The PDK used here is IHP SG13G2 with a modified .lib file: the timing, capacitance and power values were changed, while the .lef, .gds and wire RC files are unchanged. All results below are for the modified .lib, and differ from what the original PDK gives.

**src/rtl/tt_capture_pkg.sv**
```systemverilog
// Shared types and defaults for the truth-table capture engine.
// Holds the FSM state encodings and the default expected table.
package tt_capture_pkg;

    typedef enum logic {
        ST_IDLE = 1'b0,
        ST_RUN  = 1'b1
    } state_t;

    localparam int         N_IN_DEFAULT   = 3;
    localparam logic [7:0] TT_DEFAULT     = 8'b01100001;
    localparam int         SETTLE_DEFAULT = 2;
    localparam int         SETTLE_MAX     = 15;
    localparam int         CNT_W          = 4;

    // Out-of-range settle values are pinned to the nearest legal value.
    function automatic int settle_clamp(input int s);
        if (s < 1)
            return 1;
        else if (s > SETTLE_MAX)
            return SETTLE_MAX;
        else
            return s;
    endfunction

endpackage

```
**src/rtl/tt_capture.sv**
```systemverilog
// Sweeps every input vector onto an external combinational unit, samples its
// output after a settle delay and compares the captured table to EXPECTED.
//
// state   | meaning
// --------+---------------------------------------------------------------
// ST_IDLE | waiting for start; results of the last sweep are held
// ST_RUN  | driving x_out, counting settle cycles, sampling z_in at zero
module tt_capture
    import tt_capture_pkg::*;
#(
    parameter int                 N_IN     = N_IN_DEFAULT,
    parameter logic [2**N_IN-1:0] EXPECTED = TT_DEFAULT,
    parameter int                 SETTLE   = SETTLE_DEFAULT
) (
    input  logic                 clk,
    input  logic                 rst,
    input  logic                 start,
    input  logic                 abort,
    input  logic                 z_in,
    output logic [N_IN-1:0]      x_out,
    output logic                 busy,
    output logic                 done,
    output logic [2**N_IN-1:0]   table_out,
    output logic [2**N_IN-1:0]   err_mask,
    output logic [N_IN:0]        err_cnt,
    output logic                 pass
);

    localparam int              TW     = 2**N_IN;
    localparam logic [CNT_W-1:0] RELOAD = CNT_W'(settle_clamp(SETTLE) - 1);

    state_t            r_state;
    state_t            w_state_nx;
    logic [CNT_W-1:0]  r_cnt;
    logic [CNT_W-1:0]  w_cnt_nx;
    logic [N_IN-1:0]   r_x;
    logic [N_IN-1:0]   w_x_nx;
    logic              r_busy;
    logic              w_busy_nx;
    logic              r_done;
    logic              w_done_nx;
    logic [TW-1:0]     r_table;
    logic [TW-1:0]     w_table_nx;
    logic [TW-1:0]     r_mask;
    logic [TW-1:0]     w_mask_nx;
    logic [N_IN:0]     r_err_cnt;
    logic [N_IN:0]     w_err_cnt_nx;
    logic              r_pass;
    logic              w_pass_nx;

    logic              w_miss;
    logic              w_last;
    logic [N_IN:0]     w_err_inc;

    assign w_miss    = z_in ^ EXPECTED[r_x];
    assign w_last    = (r_x == {N_IN{1'b1}});
    assign w_err_inc = r_err_cnt + {{N_IN{1'b0}}, w_miss};

    always_ff @(posedge clk or posedge rst) begin
        if (rst)
            r_state <= ST_IDLE;
        else
            r_state <= w_state_nx;
    end

    always_comb begin
        w_state_nx   = r_state;
        w_cnt_nx     = r_cnt;
        w_x_nx       = r_x;
        w_busy_nx    = r_busy;
        w_done_nx    = 1'b0;
        w_table_nx   = r_table;
        w_mask_nx    = r_mask;
        w_err_cnt_nx = r_err_cnt;
        w_pass_nx    = r_pass;

        case (r_state)
            ST_IDLE: begin
                if (start && !abort) begin
                    w_state_nx   = ST_RUN;
                    w_cnt_nx     = RELOAD;
                    w_x_nx       = '0;
                    w_busy_nx    = 1'b1;
                    w_table_nx   = '0;
                    w_mask_nx    = '0;
                    w_err_cnt_nx = '0;
                    w_pass_nx    = 1'b0;
                end
            end
            ST_RUN: begin
                if (abort) begin
                    // partial results stay visible; the pending sample is dropped
                    w_state_nx = ST_IDLE;
                    w_busy_nx  = 1'b0;
                    w_pass_nx  = 1'b0;
                end else if (r_cnt != '0) begin
                    w_cnt_nx = r_cnt - 1'b1;
                end else begin
                    w_table_nx[r_x] = z_in;
                    w_mask_nx[r_x]  = w_miss;
                    w_err_cnt_nx    = w_err_inc;
                    if (!w_last) begin
                        w_x_nx   = r_x + N_IN'(1);
                        w_cnt_nx = RELOAD;
                    end else begin
                        w_state_nx = ST_IDLE;
                        w_busy_nx  = 1'b0;
                        w_done_nx  = 1'b1;
                        w_pass_nx  = (w_err_inc == '0);
                    end
                end
            end
            default: w_state_nx = ST_IDLE;
        endcase
    end

    always_ff @(posedge clk or posedge rst) begin
        if (rst) begin
            r_cnt     <= '0;
            r_x       <= '0;
            r_busy    <= 1'b0;
            r_done    <= 1'b0;
            r_table   <= '0;
            r_mask    <= '0;
            r_err_cnt <= '0;
            r_pass    <= 1'b0;
        end else begin
            r_cnt     <= w_cnt_nx;
            r_x       <= w_x_nx;
            r_busy    <= w_busy_nx;
            r_done    <= w_done_nx;
            r_table   <= w_table_nx;
            r_mask    <= w_mask_nx;
            r_err_cnt <= w_err_cnt_nx;
            r_pass    <= w_pass_nx;
        end
    end

    assign x_out     = r_x;
    assign busy      = r_busy;
    assign done      = r_done;
    assign table_out = r_table;
    assign err_mask  = r_mask;
    assign err_cnt   = r_err_cnt;
    assign pass      = r_pass;

endmodule

```
**config.mk**
```make
export PLATFORM = ihp-sg13g2
export DESIGN_NAME = tt_capture
export DESIGN_NICKNAME = d
export VERILOG_FILES = /design/src/rtl/tt_capture_pkg.sv /design/src/rtl/tt_capture.sv
export SDC_FILE = /design/constraint.sdc
export NUM_CORES = 1
export LEC_CHECK = 0
export ABC_AREA = 0
export ABC_CLOCK_PERIOD_IN_PS = 2150
export BUFFER_PORTS_ARGS = -buffer_cell sg13g2_buf_4
export CORE_UTILIZATION = 58
export DETAILED_ROUTE_END_ITERATION = 12
export LIB_FILES = /design/modified/sg13g2_stdcell_typ_1p20V_25C.lib
export PLACE_DENSITY = 0.85
export SYNTH_ARGS = -nofsm -noshare
export SYNTH_HDL_FRONTEND = slang
export SYNTH_SLANG_ARGS = --single-unit
```
**constraint.sdc**
```tcl
create_clock -name clk -period 2.15 [get_ports clk]
set_input_delay 0.1075 -clock clk [delete_from_list [all_inputs] [get_ports clk]]
set_output_delay 0.1075 -clock clk [all_outputs]
set_load 0.02 [all_outputs]
```
**ihp-sg13g2_excerpts/config.mk**
```make
# From ihp-sg13g2/config.mk (excerpt)
# The design's config.mk overrides what is set with ?=.
export DONT_USE_CELLS += \
sg13g2_lgcp_1 \
sg13g2_sighold \
sg13g2_slgcp_1 \
sg13g2_dfrbp_2
export IO_PLACER_V ?= Metal2
export IO_PLACER_H ?= Metal3
export MIN_ROUTING_LAYER    ?= Metal2
export MAX_ROUTING_LAYER    ?= Metal5
```
**ihp-sg13g2_excerpts/tech.lef**
```lef
# From ihp-sg13g2/lef/sg13g2_tech.lef (excerpt)
LAYER Metal1
  TYPE ROUTING ;
  DIRECTION HORIZONTAL ;
  PITCH 0.42 ;
  WIDTH 0.16 ;
END Metal1
LAYER Metal2
  TYPE ROUTING ;
  DIRECTION VERTICAL ;
  PITCH 0.48 ;
  WIDTH 0.20 ;
END Metal2
LAYER Metal3
  TYPE ROUTING ;
  DIRECTION HORIZONTAL ;
  PITCH 0.42 ;
  WIDTH 0.20 ;
END Metal3
LAYER Metal4
  TYPE ROUTING ;
  DIRECTION VERTICAL ;
  PITCH 0.48 ;
  WIDTH 0.20 ;
END Metal4
LAYER Metal5
  TYPE ROUTING ;
  DIRECTION HORIZONTAL ;
  PITCH 0.42 ;
  WIDTH 0.20 ;
END Metal5
# From ihp-sg13g2/lef/sg13g2_stdcell.lef (excerpt)
SITE CoreSite
  CLASS CORE ;
  SIZE 0.48 BY 3.78 ;
END CoreSite
```
**ihp-sg13g2_excerpts/setRC.tcl**
```tcl
# From ihp-sg13g2/setRC.tcl (excerpt)
# kohm/um and pF/um, for estimates until the routed wires are extracted.
set_layer_rc -layer Metal2 -resistance 2.53519E-03 -capacitance 1.69121E-04
set_layer_rc -layer Metal3 -resistance 1.54329E-03 -capacitance 1.82832E-04
set_layer_rc -layer Metal4 -resistance 6.31424E-04 -capacitance 1.66454E-04
set_layer_rc -layer Metal5 -resistance 6.84051E-04 -capacitance 8.57431E-05
set_wire_rc -signal -resistance 2.07259E-03 -capacitance 1.73072E-04
set_wire_rc -clock -resistance 2.48603E-03 -capacitance 1.44812E-04
```
**ihp-sg13g2_excerpts/modified/cells.lib**
```liberty
/* modified .lib: these are not the original PDK's values */
/* An excerpt, not the whole library; the values are the modified ones that the flow read. It holds,
   for a selection of cell families, the type with the most instances after synthesis (run 1). Some
   cells of the worst setup path after layout (run 1) are included. Some of that path's arcs have
   their delay table, with only the index points near the path's slews and loads. The other tables
   are samples, cut to their first index points. Everything else is left out. */
/* /design/modified/sg13g2_stdcell_typ_1p20V_25C.lib (modified) */
library (sg13g2_stdcell_typ_1p20V_25C) {
  delay_model : table_lookup;
  capacitive_load_unit (1,pf);
  leakage_power_unit : "1pW";
  time_unit : "1ns";
  voltage_unit : "1V";
  nom_voltage : 1.2;
  power_lut_template (POWER_7x7ds1) {
    variable_1 : input_transition_time;
    variable_2 : total_output_net_capacitance;
  }
  lu_table_template (TIMING_DELAY_7x7ds1) {
    variable_1 : input_net_transition;
    variable_2 : total_output_net_capacitance;
  }
  power_lut_template (passive_POWER_7x1ds1) {
    variable_1 : input_transition_time;
  }
  cell (sg13g2_a21oi_1) {
    area : 9.072;
    cell_leakage_power : 62.9624;
    pin (Y) {
      direction : "output";
      function : "!((A1*A2)+B1)";
      timing () {
        related_pin : "A1";
        timing_sense : negative_unate;
        timing_type : combinational;
        cell_rise (TIMING_DELAY_7x7ds1) {
          index_1 ("0.0186, 0.0966, 0.174");
          index_2 ("0.001, 0.0234, 0.039");
          values ( \
            "0.0389355, 0.148323, 0.223051", \
            "0.0602977, 0.175264, 0.250344", \
            "0.0719914, 0.197915, 0.27395" \
          );
        }
      }
    }
    pin (A1) {
      direction : "input";
      capacitance : 0.00373726;
      rise_capacitance : 0.00370254;
      fall_capacitance : 0.00377198;
    }
    pin (A2) {
      direction : "input";
      capacitance : 0.00378137;
      rise_capacitance : 0.00383882;
      fall_capacitance : 0.00372392;
    }
    pin (B1) {
      direction : "input";
      capacitance : 0.00356908;
      rise_capacitance : 0.00365651;
      fall_capacitance : 0.00348166;
    }
  }
  cell (sg13g2_and2_1) {
    area : 9.072;
    cell_leakage_power : 125.225;
    pin (X) {
      direction : "output";
      function : "(A*B)";
      timing () {
        related_pin : "A";
        timing_sense : positive_unate;
        timing_type : combinational;
        cell_rise (TIMING_DELAY_7x7ds1) {
          index_1 ("0.0186, 0.0966, 0.174");
          index_2 ("0.001, 0.0234");
          values ( \
            "0.0503861, 0.102662", \
            "0.0748503, 0.127866", \
            "0.0909044, 0.144548" \
          );
        }
      }
    }
    pin (A) {
      direction : "input";
      capacitance : 0.00241543;
      rise_capacitance : 0.00241715;
      fall_capacitance : 0.0024137;
    }
    pin (B) {
      direction : "input";
      capacitance : 0.00240931;
      rise_capacitance : 0.00246002;
      fall_capacitance : 0.0023586;
    }
  }
  cell (sg13g2_buf_1) {
    area : 7.2576;
    cell_leakage_power : 56.2617;
    pin (X) {
      direction : "output";
      function : "A";
      timing () {
        related_pin : "A";
        timing_sense : positive_unate;
        timing_type : combinational;
        cell_rise (TIMING_DELAY_7x7ds1) {
          index_1 ("0.3294, 0.6408, 1.263");
          index_2 ("0.0234, 0.039, 0.0648");
          values ( \
            "0.166217, 0.201873, 0.260594", \
            "0.204187, 0.239536, 0.298182", \
            "0.258441, 0.293726, 0.351905" \
          );
        }
      }
    }
    pin (A) {
      direction : "input";
      capacitance : 0.00217285;
      rise_capacitance : 0.00220102;
      fall_capacitance : 0.00214469;
    }
  }
  cell (sg13g2_dfrbpq_1) {
    area : 48.9888;
    cell_leakage_power : 239.943;
    pin (Q) {
      direction : "output";
      function : "IQ";
      timing () {
        related_pin : "CLK";
        timing_sense : non_unate;
        timing_type : rising_edge;
        cell_fall (TIMING_DELAY_7x7ds1) {
          index_1 ("0.0186, 0.0966, 0.174");
          index_2 ("0.001, 0.0234, 0.039, 0.0648");
          values ( \
            "0.106457, 0.144291, 0.168174, 0.207593", \
            "0.132407, 0.170329, 0.194306, 0.233704", \
            "0.149852, 0.187754, 0.211705, 0.25109" \
          );
        }
      }
    }
    pin (CLK) {
      direction : "input";
      capacitance : 0.00357289;
      rise_capacitance : 0.00383046;
      fall_capacitance : 0.00327238;
      internal_power () {
        rise_power (passive_POWER_7x1ds1) {
          index_1 ("0.0186, 0.0966");
          values ( \
            "0.00729089, 0.00703593" \
          );
        }
      }
    }
    pin (D) {
      direction : "input";
      capacitance : 0.00183131;
      rise_capacitance : 0.00181829;
      fall_capacitance : 0.00184434;
    }
    pin (RESET_B) {
      direction : "input";
      capacitance : 0.00656179;
      rise_capacitance : 0.0065746;
      fall_capacitance : 0.00655111;
    }
    ff (IQ,IQN) {
      clear : "RESET_B'";
      clocked_on : "CLK";
      next_state : "D";
    }
  }
  cell (sg13g2_inv_1) {
    area : 5.4432;
    cell_leakage_power : 39.062;
    pin (Y) {
      direction : "output";
      function : "!(A)";
      timing () {
        related_pin : "A";
        timing_sense : negative_unate;
        timing_type : combinational;
        cell_rise (TIMING_DELAY_7x7ds1) {
          index_1 ("0.0186, 0.0966");
          index_2 ("0.001, 0.0234");
          values ( \
            "0.0215929, 0.0891417", \
            "0.0418251, 0.133748" \
          );
        }
      }
    }
    pin (A) {
      direction : "input";
      capacitance : 0.00341227;
      rise_capacitance : 0.00347385;
      fall_capacitance : 0.00335069;
    }
  }
  cell (sg13g2_mux2_1) {
    area : 18.144;
    cell_leakage_power : 206.925;
    pin (X) {
      direction : "output";
      function : "(!S*A0)+(S*A1)";
      timing () {
        related_pin : "A1";
        timing_sense : positive_unate;
        timing_type : combinational;
        cell_fall (TIMING_DELAY_7x7ds1) {
          index_1 ("0.0186, 0.0966");
          index_2 ("0.001, 0.0234");
          values ( \
            "0.0989334, 0.175203", \
            "0.131249, 0.208526" \
          );
        }
      }
    }
    pin (A0) {
      direction : "input";
      capacitance : 0.00266933;
      rise_capacitance : 0.00271009;
      fall_capacitance : 0.00262856;
    }
    pin (A1) {
      direction : "input";
      capacitance : 0.00276923;
      rise_capacitance : 0.00280982;
      fall_capacitance : 0.00272863;
    }
    pin (S) {
      direction : "input";
      capacitance : 0.0048483;
      rise_capacitance : 0.00489273;
      fall_capacitance : 0.00480387;
    }
  }
  cell (sg13g2_nand2_1) {
    area : 7.2576;
    cell_leakage_power : 54.4346;
    pin (Y) {
      direction : "output";
      function : "!(A*B)";
      timing () {
        related_pin : "A";
        timing_sense : negative_unate;
        timing_type : combinational;
        cell_rise (TIMING_DELAY_7x7ds1) {
          index_1 ("0.0186, 0.0966, 0.174");
          index_2 ("0.001, 0.0234");
          values ( \
            "0.0149939, 0.0573278", \
            "0.0288457, 0.0854786", \
            "0.0357583, 0.107783" \
          );
        }
      }
      internal_power () {
        related_pin : "B";
        rise_power (POWER_7x7ds1) {
          index_1 ("0.0186, 0.0966");
          index_2 ("0.001, 0.0234");
          values ( \
            "0.00226342, 0.00243461", \
            "0.00208641, 0.00227666" \
          );
        }
      }
    }
    pin (A) {
      direction : "input";
      capacitance : 0.00300137;
      rise_capacitance : 0.00304475;
      fall_capacitance : 0.00295799;
    }
    pin (B) {
      direction : "input";
      capacitance : 0.00309724;
      rise_capacitance : 0.00321987;
      fall_capacitance : 0.00297461;
    }
  }
  cell (sg13g2_nor2_1) {
    area : 7.2576;
    cell_leakage_power : 54.7295;
    pin (Y) {
      direction : "output";
      function : "!(A+B)";
    }
    pin (A) {
      direction : "input";
      capacitance : 0.00392248;
      rise_capacitance : 0.00388571;
      fall_capacitance : 0.00395924;
    }
    pin (B) {
      direction : "input";
      capacitance : 0.00376559;
      rise_capacitance : 0.00386067;
      fall_capacitance : 0.00367049;
    }
  }
  cell (sg13g2_nor2b_1) {
    area : 9.072;
    pin (Y) {
      direction : "output";
      function : "!(A+!B_N)";
      timing () {
        related_pin : "A";
        timing_sense : negative_unate;
        timing_type : combinational;
        cell_fall (TIMING_DELAY_7x7ds1) {
          index_1 ("0.0966, 0.174");
          index_2 ("0.001, 0.0234");
          values ( \
            "0.0555722, 0.154527", \
            "0.0702809, 0.198854" \
          );
        }
      }
    }
    pin (A) {
      direction : "input";
      capacitance : 0.00377129;
      rise_capacitance : 0.00386662;
      fall_capacitance : 0.00367596;
    }
    pin (B_N) {
      direction : "input";
      capacitance : 0.00292305;
      rise_capacitance : 0.00296201;
      fall_capacitance : 0.0028841;
    }
  }
  cell (sg13g2_nor3_1) {
    area : 9.072;
    pin (Y) {
      direction : "output";
      function : "!(A+B+C)";
      timing () {
        related_pin : "A";
        timing_sense : negative_unate;
        timing_type : combinational;
        cell_rise (TIMING_DELAY_7x7ds1) {
          index_1 ("0.0186, 0.0966");
          index_2 ("0.039, 0.0648, 0.108");
          values ( \
            "0.531663, 0.822412, 1.30918", \
            "0.567538, 0.859306, 1.34682" \
          );
        }
      }
    }
    pin (A) {
      direction : "input";
      capacitance : 0.00388416;
      rise_capacitance : 0.00383147;
      fall_capacitance : 0.00393685;
    }
    pin (B) {
      direction : "input";
      capacitance : 0.00389872;
      rise_capacitance : 0.00388632;
      fall_capacitance : 0.00391113;
    }
    pin (C) {
      direction : "input";
      capacitance : 0.0037394;
      rise_capacitance : 0.00383927;
      fall_capacitance : 0.00363953;
    }
  }
  cell (sg13g2_o21ai_1) {
    area : 9.072;
    cell_leakage_power : 64.5864;
    pin (Y) {
      direction : "output";
      function : "!((A1+A2)*B1)";
      timing () {
        related_pin : "A1";
        timing_sense : negative_unate;
        timing_type : combinational;
        cell_rise (TIMING_DELAY_7x7ds1) {
          index_1 ("0.0186, 0.0966, 0.174");
          index_2 ("0.001, 0.0234, 0.039");
          values ( \
            "0.0855571, 0.286243, 0.42366", \
            "0.122046, 0.327721, 0.4655", \
            "0.145772, 0.363219, 0.501503" \
          );
        }
      }
      internal_power () {
        related_pin : "B1";
        rise_power (POWER_7x7ds1) {
          index_1 ("0.0186, 0.0966");
          index_2 ("0.001, 0.0234");
          values ( \
            "0.00172614, 0.00224959", \
            "0.00156982, 0.00200902" \
          );
        }
      }
    }
    pin (A1) {
      direction : "input";
      capacitance : 0.00448416;
      rise_capacitance : 0.00460736;
      fall_capacitance : 0.00436096;
    }
    pin (A2) {
      direction : "input";
      capacitance : 0.004443;
      rise_capacitance : 0.00469163;
      fall_capacitance : 0.00419437;
    }
    pin (B1) {
      direction : "input";
      capacitance : 0.00426881;
      rise_capacitance : 0.00438849;
      fall_capacitance : 0.00414912;
    }
  }
  cell (sg13g2_or2_1) {
    area : 9.072;
    cell_leakage_power : 94.2139;
    pin (X) {
      direction : "output";
      function : "(A+B)";
      timing () {
        related_pin : "A";
        timing_sense : positive_unate;
        timing_type : combinational;
        cell_rise (TIMING_DELAY_7x7ds1) {
          index_1 ("0.0186, 0.0966, 0.174");
          index_2 ("0.001, 0.0234, 0.039");
          values ( \
            "0.0450934, 0.0978728, 0.132619", \
            "0.0748243, 0.128022, 0.162811", \
            "0.0939976, 0.147891, 0.182647" \
          );
        }
      }
    }
    pin (A) {
      direction : "input";
      capacitance : 0.00259219;
      rise_capacitance : 0.00258227;
      fall_capacitance : 0.0026021;
    }
    pin (B) {
      direction : "input";
      capacitance : 0.00241198;
      rise_capacitance : 0.00246641;
      fall_capacitance : 0.00235753;
    }
  }
  cell (sg13g2_xor2_1) {
    area : 14.5152;
    cell_leakage_power : 99.8012;
    pin (X) {
      direction : "output";
      function : "(A^B)";
      timing () {
        related_pin : "A";
        timing_sense : non_unate;
        timing_type : combinational;
        cell_rise (TIMING_DELAY_7x7ds1) {
          index_1 ("0.0186, 0.0966");
          index_2 ("0.001, 0.0234");
          values ( \
            "0.0463937, 0.150627", \
            "0.0689983, 0.176776" \
          );
        }
      }
    }
    pin (A) {
      direction : "input";
      capacitance : 0.00718159;
      rise_capacitance : 0.00726706;
      fall_capacitance : 0.0070961;
    }
    pin (B) {
      direction : "input";
      capacitance : 0.00641951;
      rise_capacitance : 0.00652096;
      fall_capacitance : 0.00631806;
    }
  }
}
```
# results with the modified .lib
# Use of the excerpt's cells after synthesis (run 1)

Cells by type:

| cell             | number | area (um2) |
|---|---|---|
| dfrbpq_1         | 26     | 1273.7 |
| o21ai_1          | 21     | 190.5 |
| nand2_1          | 11     | 79.8 |
| inv_1            | 10     | 54.4 |
| nor2_1           | 9      | 65.3 |
| nor2b_1          | 8      | 72.6 |
| buf_1            | 8      | 58.1 |
| a21oi_1          | 6      | 54.4 |
| mux2_1           | 4      | 72.6 |
| nor3_1           | 4      | 36.3 |
| and2_1           | 3      | 27.2 |
| or2_1            | 3      | 27.2 |
| xor2_1           | 2      | 29.0 |
| other types (22) | 48     | 580.5 |
| all cells        | 163    | 2621.7 |

# Cell delays on the worst setup path of the routed design (run 1)

With extracted wires. A load is pins plus wire; the timer also models wire resistance, so a delay can differ from the table's value at that load.

Path type: register to register
Launch clock arrival: 0.1719 ns

Arcs:

| cell     | pins     | edge in and out | input wire delay (ns) | input slew (ns) | load (pF) | arc delay (ns) | output arrival (ns) |
|---|---|---|---|---|---|---|---|
| dfrbpq_1 | CLK to Q | rise to fall    | 0.0000                | 0.0728          | 0.0352    | 0.1802         | 0.3522 |
| nor3_1   | A to Y   | fall to rise    | 0.0004                | 0.0780          | 0.0424    | 0.5976         | 0.9501 |
| buf_1    | A to X   | rise to rise    | 0.0004                | 0.7055          | 0.0271    | 0.2181         | 1.1686 |
| nor2b_1  | A to Y   | rise to fall    | 0.0002                | 0.1000          | 0.0050    | 0.0739         | 1.2427 |
| mux2_1   | A1 to X  | fall to fall    | 0.0000                | 0.0478          | 0.0052    | 0.1252         | 1.3680 |

Data arrival time: 1.3680 ns
Data required time: 2.2395 ns
Path slack: 0.8715 ns

# results with the modified .lib
==> results.txt, run 1 <==
Clock Root Buffer: buf_2
Io pins: 31
Synth cell types: 35
CP Capture Type: register
First-pass GRT wire length: 8409 µm
Ys flop type: dfrbpq_1
Longest Clk Path Bufs: 2
PwrDens: 334.4 nW/µm²
GR Overflow Total: 0
Post-synthesis xor/xnor area fraction: 1.661%
RD Place Congestion: 0.4850
RSZ-0062 raised after global routing: false
Critical path's largest stage delay: 0.60 ns
Ant. Diodes: 0
Sw Ratio: 35.45%
Fraction of layout cells with a size suffix above 1: 24.24%
Total Wirelength: 4990 µm
Post-synthesis mux area share: 3.530%
Setup TNS: 0 ns
Largest cells by area after synthesis: dfrbpq_1 49%, o21ai_1 7.3%, nand3_1 3.1%
# resized after CTS: 0
Core Region: 4287 µm²
PortBufs: 30
Slew margin rel.: 71.86%
Layout net count: 203
CP Max Fanout: 7
Commonest cells in the netlist: 26 x dfrbpq_1, 21 x o21ai_1, 11 x nand2_1
Clock share of power: 17.4%
Antenna-violating nets left: 0
Gate power share: 32.1%
Via density: 6.480
P_int: 667.0 µW
Largest net degree at the start of global routing: 9
Cell taking the most area after synthesis: dfrbpq_1
Compound-Gate Fraction of Synth Area: 13.15%
Fin. max-slew vios: 0
Static Leak: 67.91 nW
Pre-antenna DRT Iters: 4
Worst endpoint required time: 2.24 ns
Synthesized flop and latch total: 26
Area grow syn2layout: 17.85%
CP endpoint: err_mask[0]$_DFFE_PP0P_
Top-area cell type share of the netlist area: 48.58%
Endpoints failing setup: 0
Initial Util: 61.15%
Max-fanout violation count: 0
Sw Pwr: 366.4 µW
Max_cap viols: 0
Max stage delay cell, worst path: nor3_1
Clock-pin slew on the worst setup and hold paths: 0.07 ns
Die Y: 102.2 µm
RR Startpoint: r_state$_DFF_PP0_
Number of global-route vias before repair: 1285
R2R Setup Slk: 0.87 ns
Die ar.: 10450 µm²
Worst skew pair latency: 0.18 ns
Via count: 1283
Worst slew pin tran: 0.7055 ns
Drt wl/cell: 25.20 µm
Initial antenna violation count: 0
# Taps: 0
H-tree levels: 2
Path depth of the worst reg2reg path: 4
Drt drc: 0
Mapped Nets: 168
Top delay family on crit path: simple AND/OR/NAND/NOR gates
Crit path from: r_state$_DFF_PP0_
CTS tree: done
DP HPWL: 3885 µm
Reg power frac: 50.5%
Worst-path cell chain: nor3_1 -> buf_1 -> nor2b_1 -> mux2_1
Clk_skew: 0.01166 ns
Seq/Total Area, Yosys: 48.58%
Final period util: 59.47%
Die width: 102.2 µm
Levels on crit path: 4
Worst hold path startpoint: z_in
Largest family of logic cells by synthesized area: simple AND/OR/NAND/NOR gates
Simple-gate area share of the yosys netlist: 26.64%
Fmax: 782.1 MHz
Critical path type: register to register
Post-CTS Hold Buffers: 0
Final Non-Filler Cells: 198
CP bufs+invs: 1
Total track usage: 7.239%
Clock Sinks: 26
Critical Path Start Type: register
Worst Path Arrival: 1.37 ns
Top-count cell post-synth: dfrbpq_1
Tot Pwr: 1.033 mW
Mapped Area: 2622 µm²
Status: completed
Worst r2r dst: err_mask[0]$_DFFE_PP0P_
Hold Vio Cnt, Final: 0
Fin Hold WS: 0.1696 ns
Row count: 17
Starting DRT DRC Count: 124
Synth warnings: 1
Cells after synthesis: 163
Placed cell count: 191
Max VDD drop: 1.744 mV
Hold Crit Class: input pin to register
Fill count: 204
Tmin final: 1.279 ns
TritonCTS buffer count: 5
Postcts setup bufs: 0
Syn avg cell area: 16.08 µm²
[worst register-to-register path, stage by stage (launching register included)]
cell and delay (ns):
dfrbpq_1 0.18, nor3_1 0.60, buf_1 0.22, nor2b_1 0.07, mux2_1 0.13
[layout by cell type, fill, tap and decap left out, types with 2 or more instances in the layout]
| cell type | count |
|---|---|
| a21o_1 | 5 |
| a21oi_1 | 6 |
| a22oi_1 | 2 |
| and2_1 | 3 |
| buf_1 | 10 |
| buf_2 | 5 |
| buf_4 | 32 |
| dfrbpq_1 | 26 |
| inv_1 | 10 |
| mux2_1 | 4 |
| nand2_1 | 11 |
| nand2b_1 | 7 |
| nand3_1 | 9 |
| nor2_1 | 9 |
| nor2_2 | 2 |
| nor2b_1 | 8 |
| nor3_1 | 4 |
| nor3_2 | 2 |
| nor4_1 | 2 |
| o21ai_1 | 21 |
| or2_1 | 3 |
| or3_1 | 2 |
| or4_1 | 2 |
| or4_2 | 2 |
| xor2_1 | 2 |
[registers in the layout, indices dropped and copies added (netlist names)]
signal	cells
table_out	6
err_mask	5
err_cnt	4
r_cnt	4
x_out	3
pass	1
r_state	1
busy	1
done	1
[stage by stage]
step	worst slack (ns)	instance area, µm²	utilization [%]
2_1_floorplan	1.173	2622	-
3_3_place_gp	0.9941	3016	70.33
3_5_place_dp	0.8917	3016	70.33
4_1_cts	0.8813	3090	72.07
5_1_grt	0.7701	3090	72.07
6_report	0.8715	3090	72.07
[kinds of logic after synthesis]
group	count (synthesis)
AO/OA/AOI/OAI	35
XOR/XNOR	3
buffers and inverters	22
flip-flops	26
multiplexers	5
AND/OR/NAND/NOR	72
[layout make-up]
| type | count | area (µm²) | area share [%] |
|---|---|---|---|
| clock buffers | 7 | 74.39 | 2.408 |
| inverters | 10 | 54.43 | 1.762 |
| multi-input cells | 115 | 1179 | 38.17 |
| flip-flops and latches | 26 | 1274 | 41.22 |
| repair buffers | 40 | 508.0 | 16.44 |
[metal layers]
metal	part of all wire, %	routed length (µm)	GRT usage [%]	vias to the layer above
Metal5	0	0	0	-
Metal4	4.5	227	0.1875	0
Metal3	43	2140	10.31	40
Metal2	53	2622	19.83	600
Metal1	-	-	-	643
[power by group through the flow]
| stage | Clock, mW | Sequential, mW | Combinational (mW) |
|---|---|---|---|
| after global routing | 0.202 | 0.527 | 0.362 |
| after CTS | 0.184 | 0.522 | 0.332 |
| after detailed placement | 0 | 0.531 | 0.330 |
| after floorplan | 0 | 0.544 | 0.215 |
| final | 0.180 | 0.522 | 0.331 |
| after global placement | 0 | 0.527 | 0.319 |
[worst min path at each step]
stage	to	slack [ns]	depth (start not counted)
6_report	table_out[3]$_DFFE_PP0P_	0.17	3
5_1_grt	pass$_DFFE_PP0P_	0.17	4
4_1_cts	pass$_DFFE_PP0P_	0.16	4
3_5_place_dp	pass$_DFFE_PP0P_	0.22	2
3_3_place_gp	pass$_DFFE_PP0P_	0.22	2
2_1_floorplan	r_cnt[3]$_DFFE_PP0P_	0.21	2
(Power assumes the default switching activity.)
==> inputs of run 2 (changes only) <==
ABC_CLOCK_PERIOD_IN_PS = 1200   (was 2150)
CORE_UTILIZATION = 54   (was 58)
PLACE_DENSITY = 0.8   (was 0.85)
clock period = 1.2 ns   (was 2.15 ns; I/O delays follow)
# results with the modified .lib
==> results.txt, run 2 (synthesized netlist as in run 1, its figures left out) <==
Fraction of layout cells with a size suffix above 1: 24.88% (+0.64 points)
Clk_skew: 0.003889 ns (-0.007768 ns)
Ant. Diodes: 0 (unchanged)
Post-Layout Inst Area: 3195 µm² (+3.4%)
Via density: 6.057 (-6.5%)
Total Wirelength: 4873 µm (-2.3%)
Antenna-violating nets left: 0 (unchanged)
Post-DP Area: 3052 µm² (+1.2%)
Total track usage: 6.481% (-0.76 points)
Max VDD drop: 6.538 mV (+270%)
Via count: 1266 (-1.3%)
Tot Pwr: 1.908 mW (+85%)
Clock Root Buffer: buf_2
# Taps: 0 (unchanged)
H-tree levels: 2 (unchanged)
Critical path type: register to register
Worst slew pin tran: 0.2422 ns (-0.4633 ns)
Hold Crit Class: input pin to register
CTS tree: done
Drt wl/cell: 23.32 µm (-7.5%)
Final period util: 91.81% (+32 points)
Largest net degree at the start of global routing: 9 (unchanged)
First-pass GRT wire length: 7783 µm (-7.4%)
GR Overflow Total: 0 (unchanged)
RR Startpoint: r_cnt[2]$_DFFE_PP0P_
Final Non-Filler Cells: 209 (+5.6%)
RD Place Congestion: 0.4969 (+2.5%)
Drt drc: 0 (unchanged)
Max FFs per register: 6 (unchanged)
Worst-path cell chain: nor4_2 -> mux2_2 -> nor2b_2 -> buf_2 -> nand2_1 -> mux2_1
Final setup margin: 0.09824 ns (-0.7732 ns)
Slew margin rel.: 90.34% (+18 points)
Fmax: 907.6 MHz (+16%)
Pre-antenna DRT Iters: 4 (unchanged)
Max stage delay cell, worst path: nor4_2
DP HPWL: 3795 µm (-2.3%)
Die Y: 104.7 µm (+2.4%)
R2R Setup Slk: 0.1 ns (-0.77 ns)
Initial Util: 55.75% (-5.4 points)
Most frequent cells in the layout: 32 x buf_4, 26 x dfrbpq_1, 21 x o21ai_1
Clock-pin slew on the worst setup and hold paths: 0.07 ns (about the same)
CP endpoint: err_mask[5]$_DFFE_PP0P_
Worst r2r dst: err_mask[5]$_DFFE_PP0P_
Setup TNS: 0 ns (unchanged)
Max-fanout violation count: 0 (unchanged)
Longest Clk Path Bufs: 2 (unchanged)
Status: completed
Layout net count: 214 (+5.4%)
Worst endpoint required time: 1.29 ns (-0.95 ns)
CP Max Fanout: 5 (-2)
Worst Path Arrival: 1.19 ns (-0.18 ns)
Static Leak: 87.54 nW (+29%)
Worst skew pair latency: 0.17 ns (about the same)
Area grow syn2layout: 21.87%
PortBufs: 30 (unchanged)
Core Region: 4703 µm² (+9.7%)
Tmin final: 1.102 ns (-0.1768 ns)
Post-CTS Hold Buffers: 0 (unchanged)
TritonCTS buffer count: 5 (unchanged)
Hold Vio Cnt, Final: 0 (unchanged)
Most common cell after layout, fill and taps aside: buf_4
Fin util: 67.94% (-4.1 points)
Fin. max-slew vios: 0 (unchanged)
Placed cell count: 196 (+2.6%)
Row count: 18 (+1)
PwrDens: 597.2 nW/µm² (+79%)
Fin Hold WS: 0.09118 ns (-0.07838 ns)
Setup WS pre-CTS: 0.09468 ns (-0.7971 ns)
Path depth of the worst reg2reg path: 6 (+2)
Starting DRT DRC Count: 113 (-8.9%)
Critical Path Start Type: register
Die ar.: 10960 µm² (+4.8%)
Fill count: 227 (+11%)
RSZ-0062 raised after global routing: false
Io pins: 31 (unchanged)
Max_cap viols: 0 (unchanged)
Number of global-route vias before repair: 1234 (-4.0%)
Die width: 104.7 µm (+2.4%)
Critical path's largest stage delay: 0.22 ns (-0.38 ns)
Clock Sinks: 26 (unchanged)
CP Capture Type: register
Endpoints failing setup: 0 (unchanged)
Initial antenna violation count: 0 (unchanged)
Crit path from: r_cnt[2]$_DFFE_PP0P_
run 2: changes by cell type in the layout (fill, tap and decap cells not counted), sizes merged:
cell | previous run | this run
buf | 47 | 58
run 2: critical path: cells and delay by family (launching register included):
family	cells	cell delay, ns
simple gates	3	0.45
mux	2	0.31
flops	1	0.17
buf+inv	1	0.10
run 2: area by class of cell:
type | instances | area, µm² | area share (%)
flip-flops and latches | 26 | 1274 | 39.86
multi-input cells | 115 | 1185 | 37.08
clock buffers | 7 | 74.39 | 2.328
repair buffers | 51 | 607.8 | 19.02
inverters | 10 | 54.43 | 1.704
run 2: what timing repair did:
item / CTS / global route
setup endpoints to repair: 0 / 5
setup buffers: 0 / 6
gates resized for setup: 0 / 1
run 2: how the worst min path moves through the flow:
stage	startpoint	endpoint	slack [ns]	cells past startpoint
floorplan	z_in	table_out[3]$_DFFE_PP0P_	0.19	2
global placement	pass$_DFFE_PP0P_	pass$_DFFE_PP0P_	0.21	2
CTS	z_in	table_out[3]$_DFFE_PP0P_	0.09	3
finish	z_in	table_out[3]$_DFFE_PP0P_	0.09	3
global route	z_in	table_out[3]$_DFFE_PP0P_	0.09	3
detailed placement	pass$_DFFE_PP0P_	pass$_DFFE_PP0P_	0.22	2
run 2: per-layer routing:
| layer | wire length (µm) | GRT usage [%] | part of all wire (%) |
|---|---|---|---|
| Metal5 | 0 | 0 | 0 |
| Metal3 | 2051 | 9.085 | 42 |
| Metal2 | 2687 | 18.05 | 55 |
| Metal4 | 133 | 0 | 2.7 |
run 2: power by group:
group | total (mW) | switching [mW] | internal (mW)
logic | 0.648 | 0.373 | 0.275
registers | 0.942 | 0.0879 | 0.854
clock network | 0.318 | 0.204 | 0.114
total | 1.91 | 0.665 | 1.24
==> inputs of run 3 (changes only) <==
ABC_CLOCK_PERIOD_IN_PS = 900   (was 1200)
CORE_UTILIZATION = 49   (was 54)
PLACE_DENSITY = not set   (was 0.8)
PLACE_DENSITY_LB_ADDON = 0.12   (was not set)
clock period = 0.9 ns   (was 1.2 ns; I/O delays follow)
# results with the modified .lib
==> results.txt, run 3 (synthesized netlist as in run 1, its figures left out) <==
Status: complete, but fails checks
Failing checks: setup timing
Worst endpoint required time: 0.99 ns (-0.30 ns)
Critical path type: register to register
Hold Crit Class: input pin to register
CP Capture Type: register
Post-Layout Inst Area: 3520 µm² (+10%)
Layout net count: 236 (+10%)
Via density: 5.664 (-6.5%)
Post-DP Area: 3286 µm² (+7.7%)
Initial antenna violation count: 0 (unchanged)
Clock-pin slew on the worst setup and hold paths: 0.05 ns (-0.02 ns)
Antenna-violating nets left: 0 (unchanged)
Core Region: 4932 µm² (+4.9%)
GR Overflow Total: 0 (unchanged)
Fraction of layout cells with a size suffix above 1: 36.64% (+12 points)
Crit path from: r_cnt[0]$_DFFE_PP0P_
Post-CTS Hold Buffers: 0 (unchanged)
Worst-path cell chain: nor4_2 -> mux2_2 -> nor2b_2 -> buf_8 -> nand2_2 -> buf_1 -> a21o_1
Drt drc: 0 (unchanged)
PwrDens: 784.0 nW/µm² (+31%)
Max FFs per register: 6 (unchanged)
R2R Setup Slk: -0.05 ns (-0.15 ns)
Fin. max-slew vios: 0 (unchanged)
Slew margin rel.: 90.73% (+0.39 points)
TritonCTS buffer count: 5 (unchanged)
Total Wirelength: 5305 µm (+8.9%)
RD Place Congestion: 0.4780 (-3.8%)
Total track usage: 6.346% (-0.13 points)
Static Leak: 81.75 nW (-6.6%)
Die Y: 108.1 µm (+3.3%)
CP endpoint: table_out[0]$_DFFE_PP0P_
Path depth of the worst reg2reg path: 7 (+1)
Starting DRT DRC Count: 76 (-33%)
Worst Path Arrival: 1.04 ns (-0.15 ns)
Critical Path Start Type: register
Endpoints failing setup: 14 (+14)
Clock Sinks: 26 (unchanged)
Number of global-route vias before repair: 1295 (+4.9%)
Via count: 1314 (+3.8%)
Hold Vio Cnt, Final: 0 (unchanged)
Ant. Diodes: 0 (unchanged)
Clk_skew: 0.003444 ns (-0.0004449 ns)
RSZ-0062 raised after global routing: true
Drt wl/cell: 22.87 µm (-1.9%)
Worst r2r dst: table_out[0]$_DFFE_PP0P_
RR Startpoint: r_cnt[0]$_DFFE_PP0P_
Longest Clk Path Bufs: 2 (unchanged)
Fin Hold WS: 0.1120 ns (+0.02083 ns)
CP Max Fanout: 7 (+2)
PortBufs: 30 (unchanged)
Most frequent cells in the layout: 40 x buf_4, 28 x buf_1, 21 x o21ai_1
Most common cell after layout, fill and taps aside: buf_4
Largest net degree at the start of global routing: 9 (unchanged)
Final period util: 105.7% (+14 points)
Row count: 18 (unchanged)
Clock Root Buffer: buf_4
Die ar.: 11700 µm² (+6.7%)
Worst hold path startpoint: z_in
Die width: 108.1 µm (+3.3%)
Final setup margin: -0.05133 ns (-0.1496 ns)
Worst slew pin tran: 0.2323 ns (-0.009835 ns)
Fill count: 238 (+4.8%)
Max stage delay cell, worst path: nor4_2
CTS tree: done
Max-fanout violation count: 0 (unchanged)
Initial Util: 53.16% (-2.6 points)
Critical path's largest stage delay: 0.19 ns (-0.03 ns)
Max VDD drop: 10.15 mV (+55%)
Worst skew pair latency: 0.16 ns (about the same)
H-tree levels: 2 (unchanged)
Max_cap viols: 0 (unchanged)
Setup WS pre-CTS: -0.09646 ns (-0.1911 ns)
Setup TNS: -0.3622 ns (-0.3622 ns)
Fmax: 1051 MHz (+16%)
# Taps: 0 (unchanged)
Io pins: 31 (unchanged)
Tmin final: 0.9513 ns (-0.1504 ns)
Area grow syn2layout: 34.26%
Pre-antenna DRT Iters: 4 (unchanged)
First-pass GRT wire length: 8280 µm (+6.4%)
DP HPWL: 4252 µm (+12%)
==> run 3: layer usage <==
layer	global-route usage, %	wire length (µm)	vias to the layer above	share of wire (%)
Metal1	-	-	709	-
Metal2	17.19	2967	575	56
Metal3	9.251	2171	30	41
Metal4	0	165	0	3.1
Metal5	0	0	-	0
==> run 3: power by group <==
part / total [mW] / internal (mW) / switching (mW)
clock: 0.527 / 0.236 / 0.291
combinational: 0.972 / 0.418 / 0.554
sequential: 1.26 / 1.16 / 0.105
==> run 3: how the worst min path moves through the flow <==
stage,to,slack (ns),depth (start not counted)
finish,table_out[0]$_DFFE_PP0P_,0.11,4
global route,table_out[0]$_DFFE_PP0P_,0.11,4
CTS,table_out[0]$_DFFE_PP0P_,0.10,4
detailed placement,pass$_DFFE_PP0P_,0.21,2
global placement,pass$_DFFE_PP0P_,0.21,2
floorplan,table_out[3]$_DFFE_PP0P_,0.17,2
==> run 3: repair_timing <==
item,in CTS,in global routing
pin swaps,16,14
endpoints found under the setup margin,21,23
setup buffers,2,3
resized for setup,13,7
==> run 3: layout make-up <==
type / instances / area [µm²] / share of cell area [%]
clock buffer: 8 / 108.9 / 3.093
inverter: 10 / 56.25 / 1.598
sequential: 26 / 1285 / 36.49
multi-input combinational: 115 / 1248 / 35.46
timing repair buffer: 73 / 821.9 / 23.35
==> run 3: critical path, delay by kind of cell, from the launching register on <==
| family | cells | cell delay [ns] |
|---|---|---|
| simple gates | 3 | 0.37 |
| compound gates | 1 | 0.08 |
| flops | 1 | 0.13 |
| mux | 1 | 0.16 |
| buf+inv | 2 | 0.13 |
==> run 3: per-stage QoR <==
stage	utilization, %	total power [mW]	instances
2_1_floorplan	-	1.837	163
3_3_place_gp	66.63	2.151	220
3_5_place_dp	66.63	2.189	220
4_1_cts	70.38	2.764	229
5_1_grt	71.38	2.913	232
6_report	71.38	2.760	232
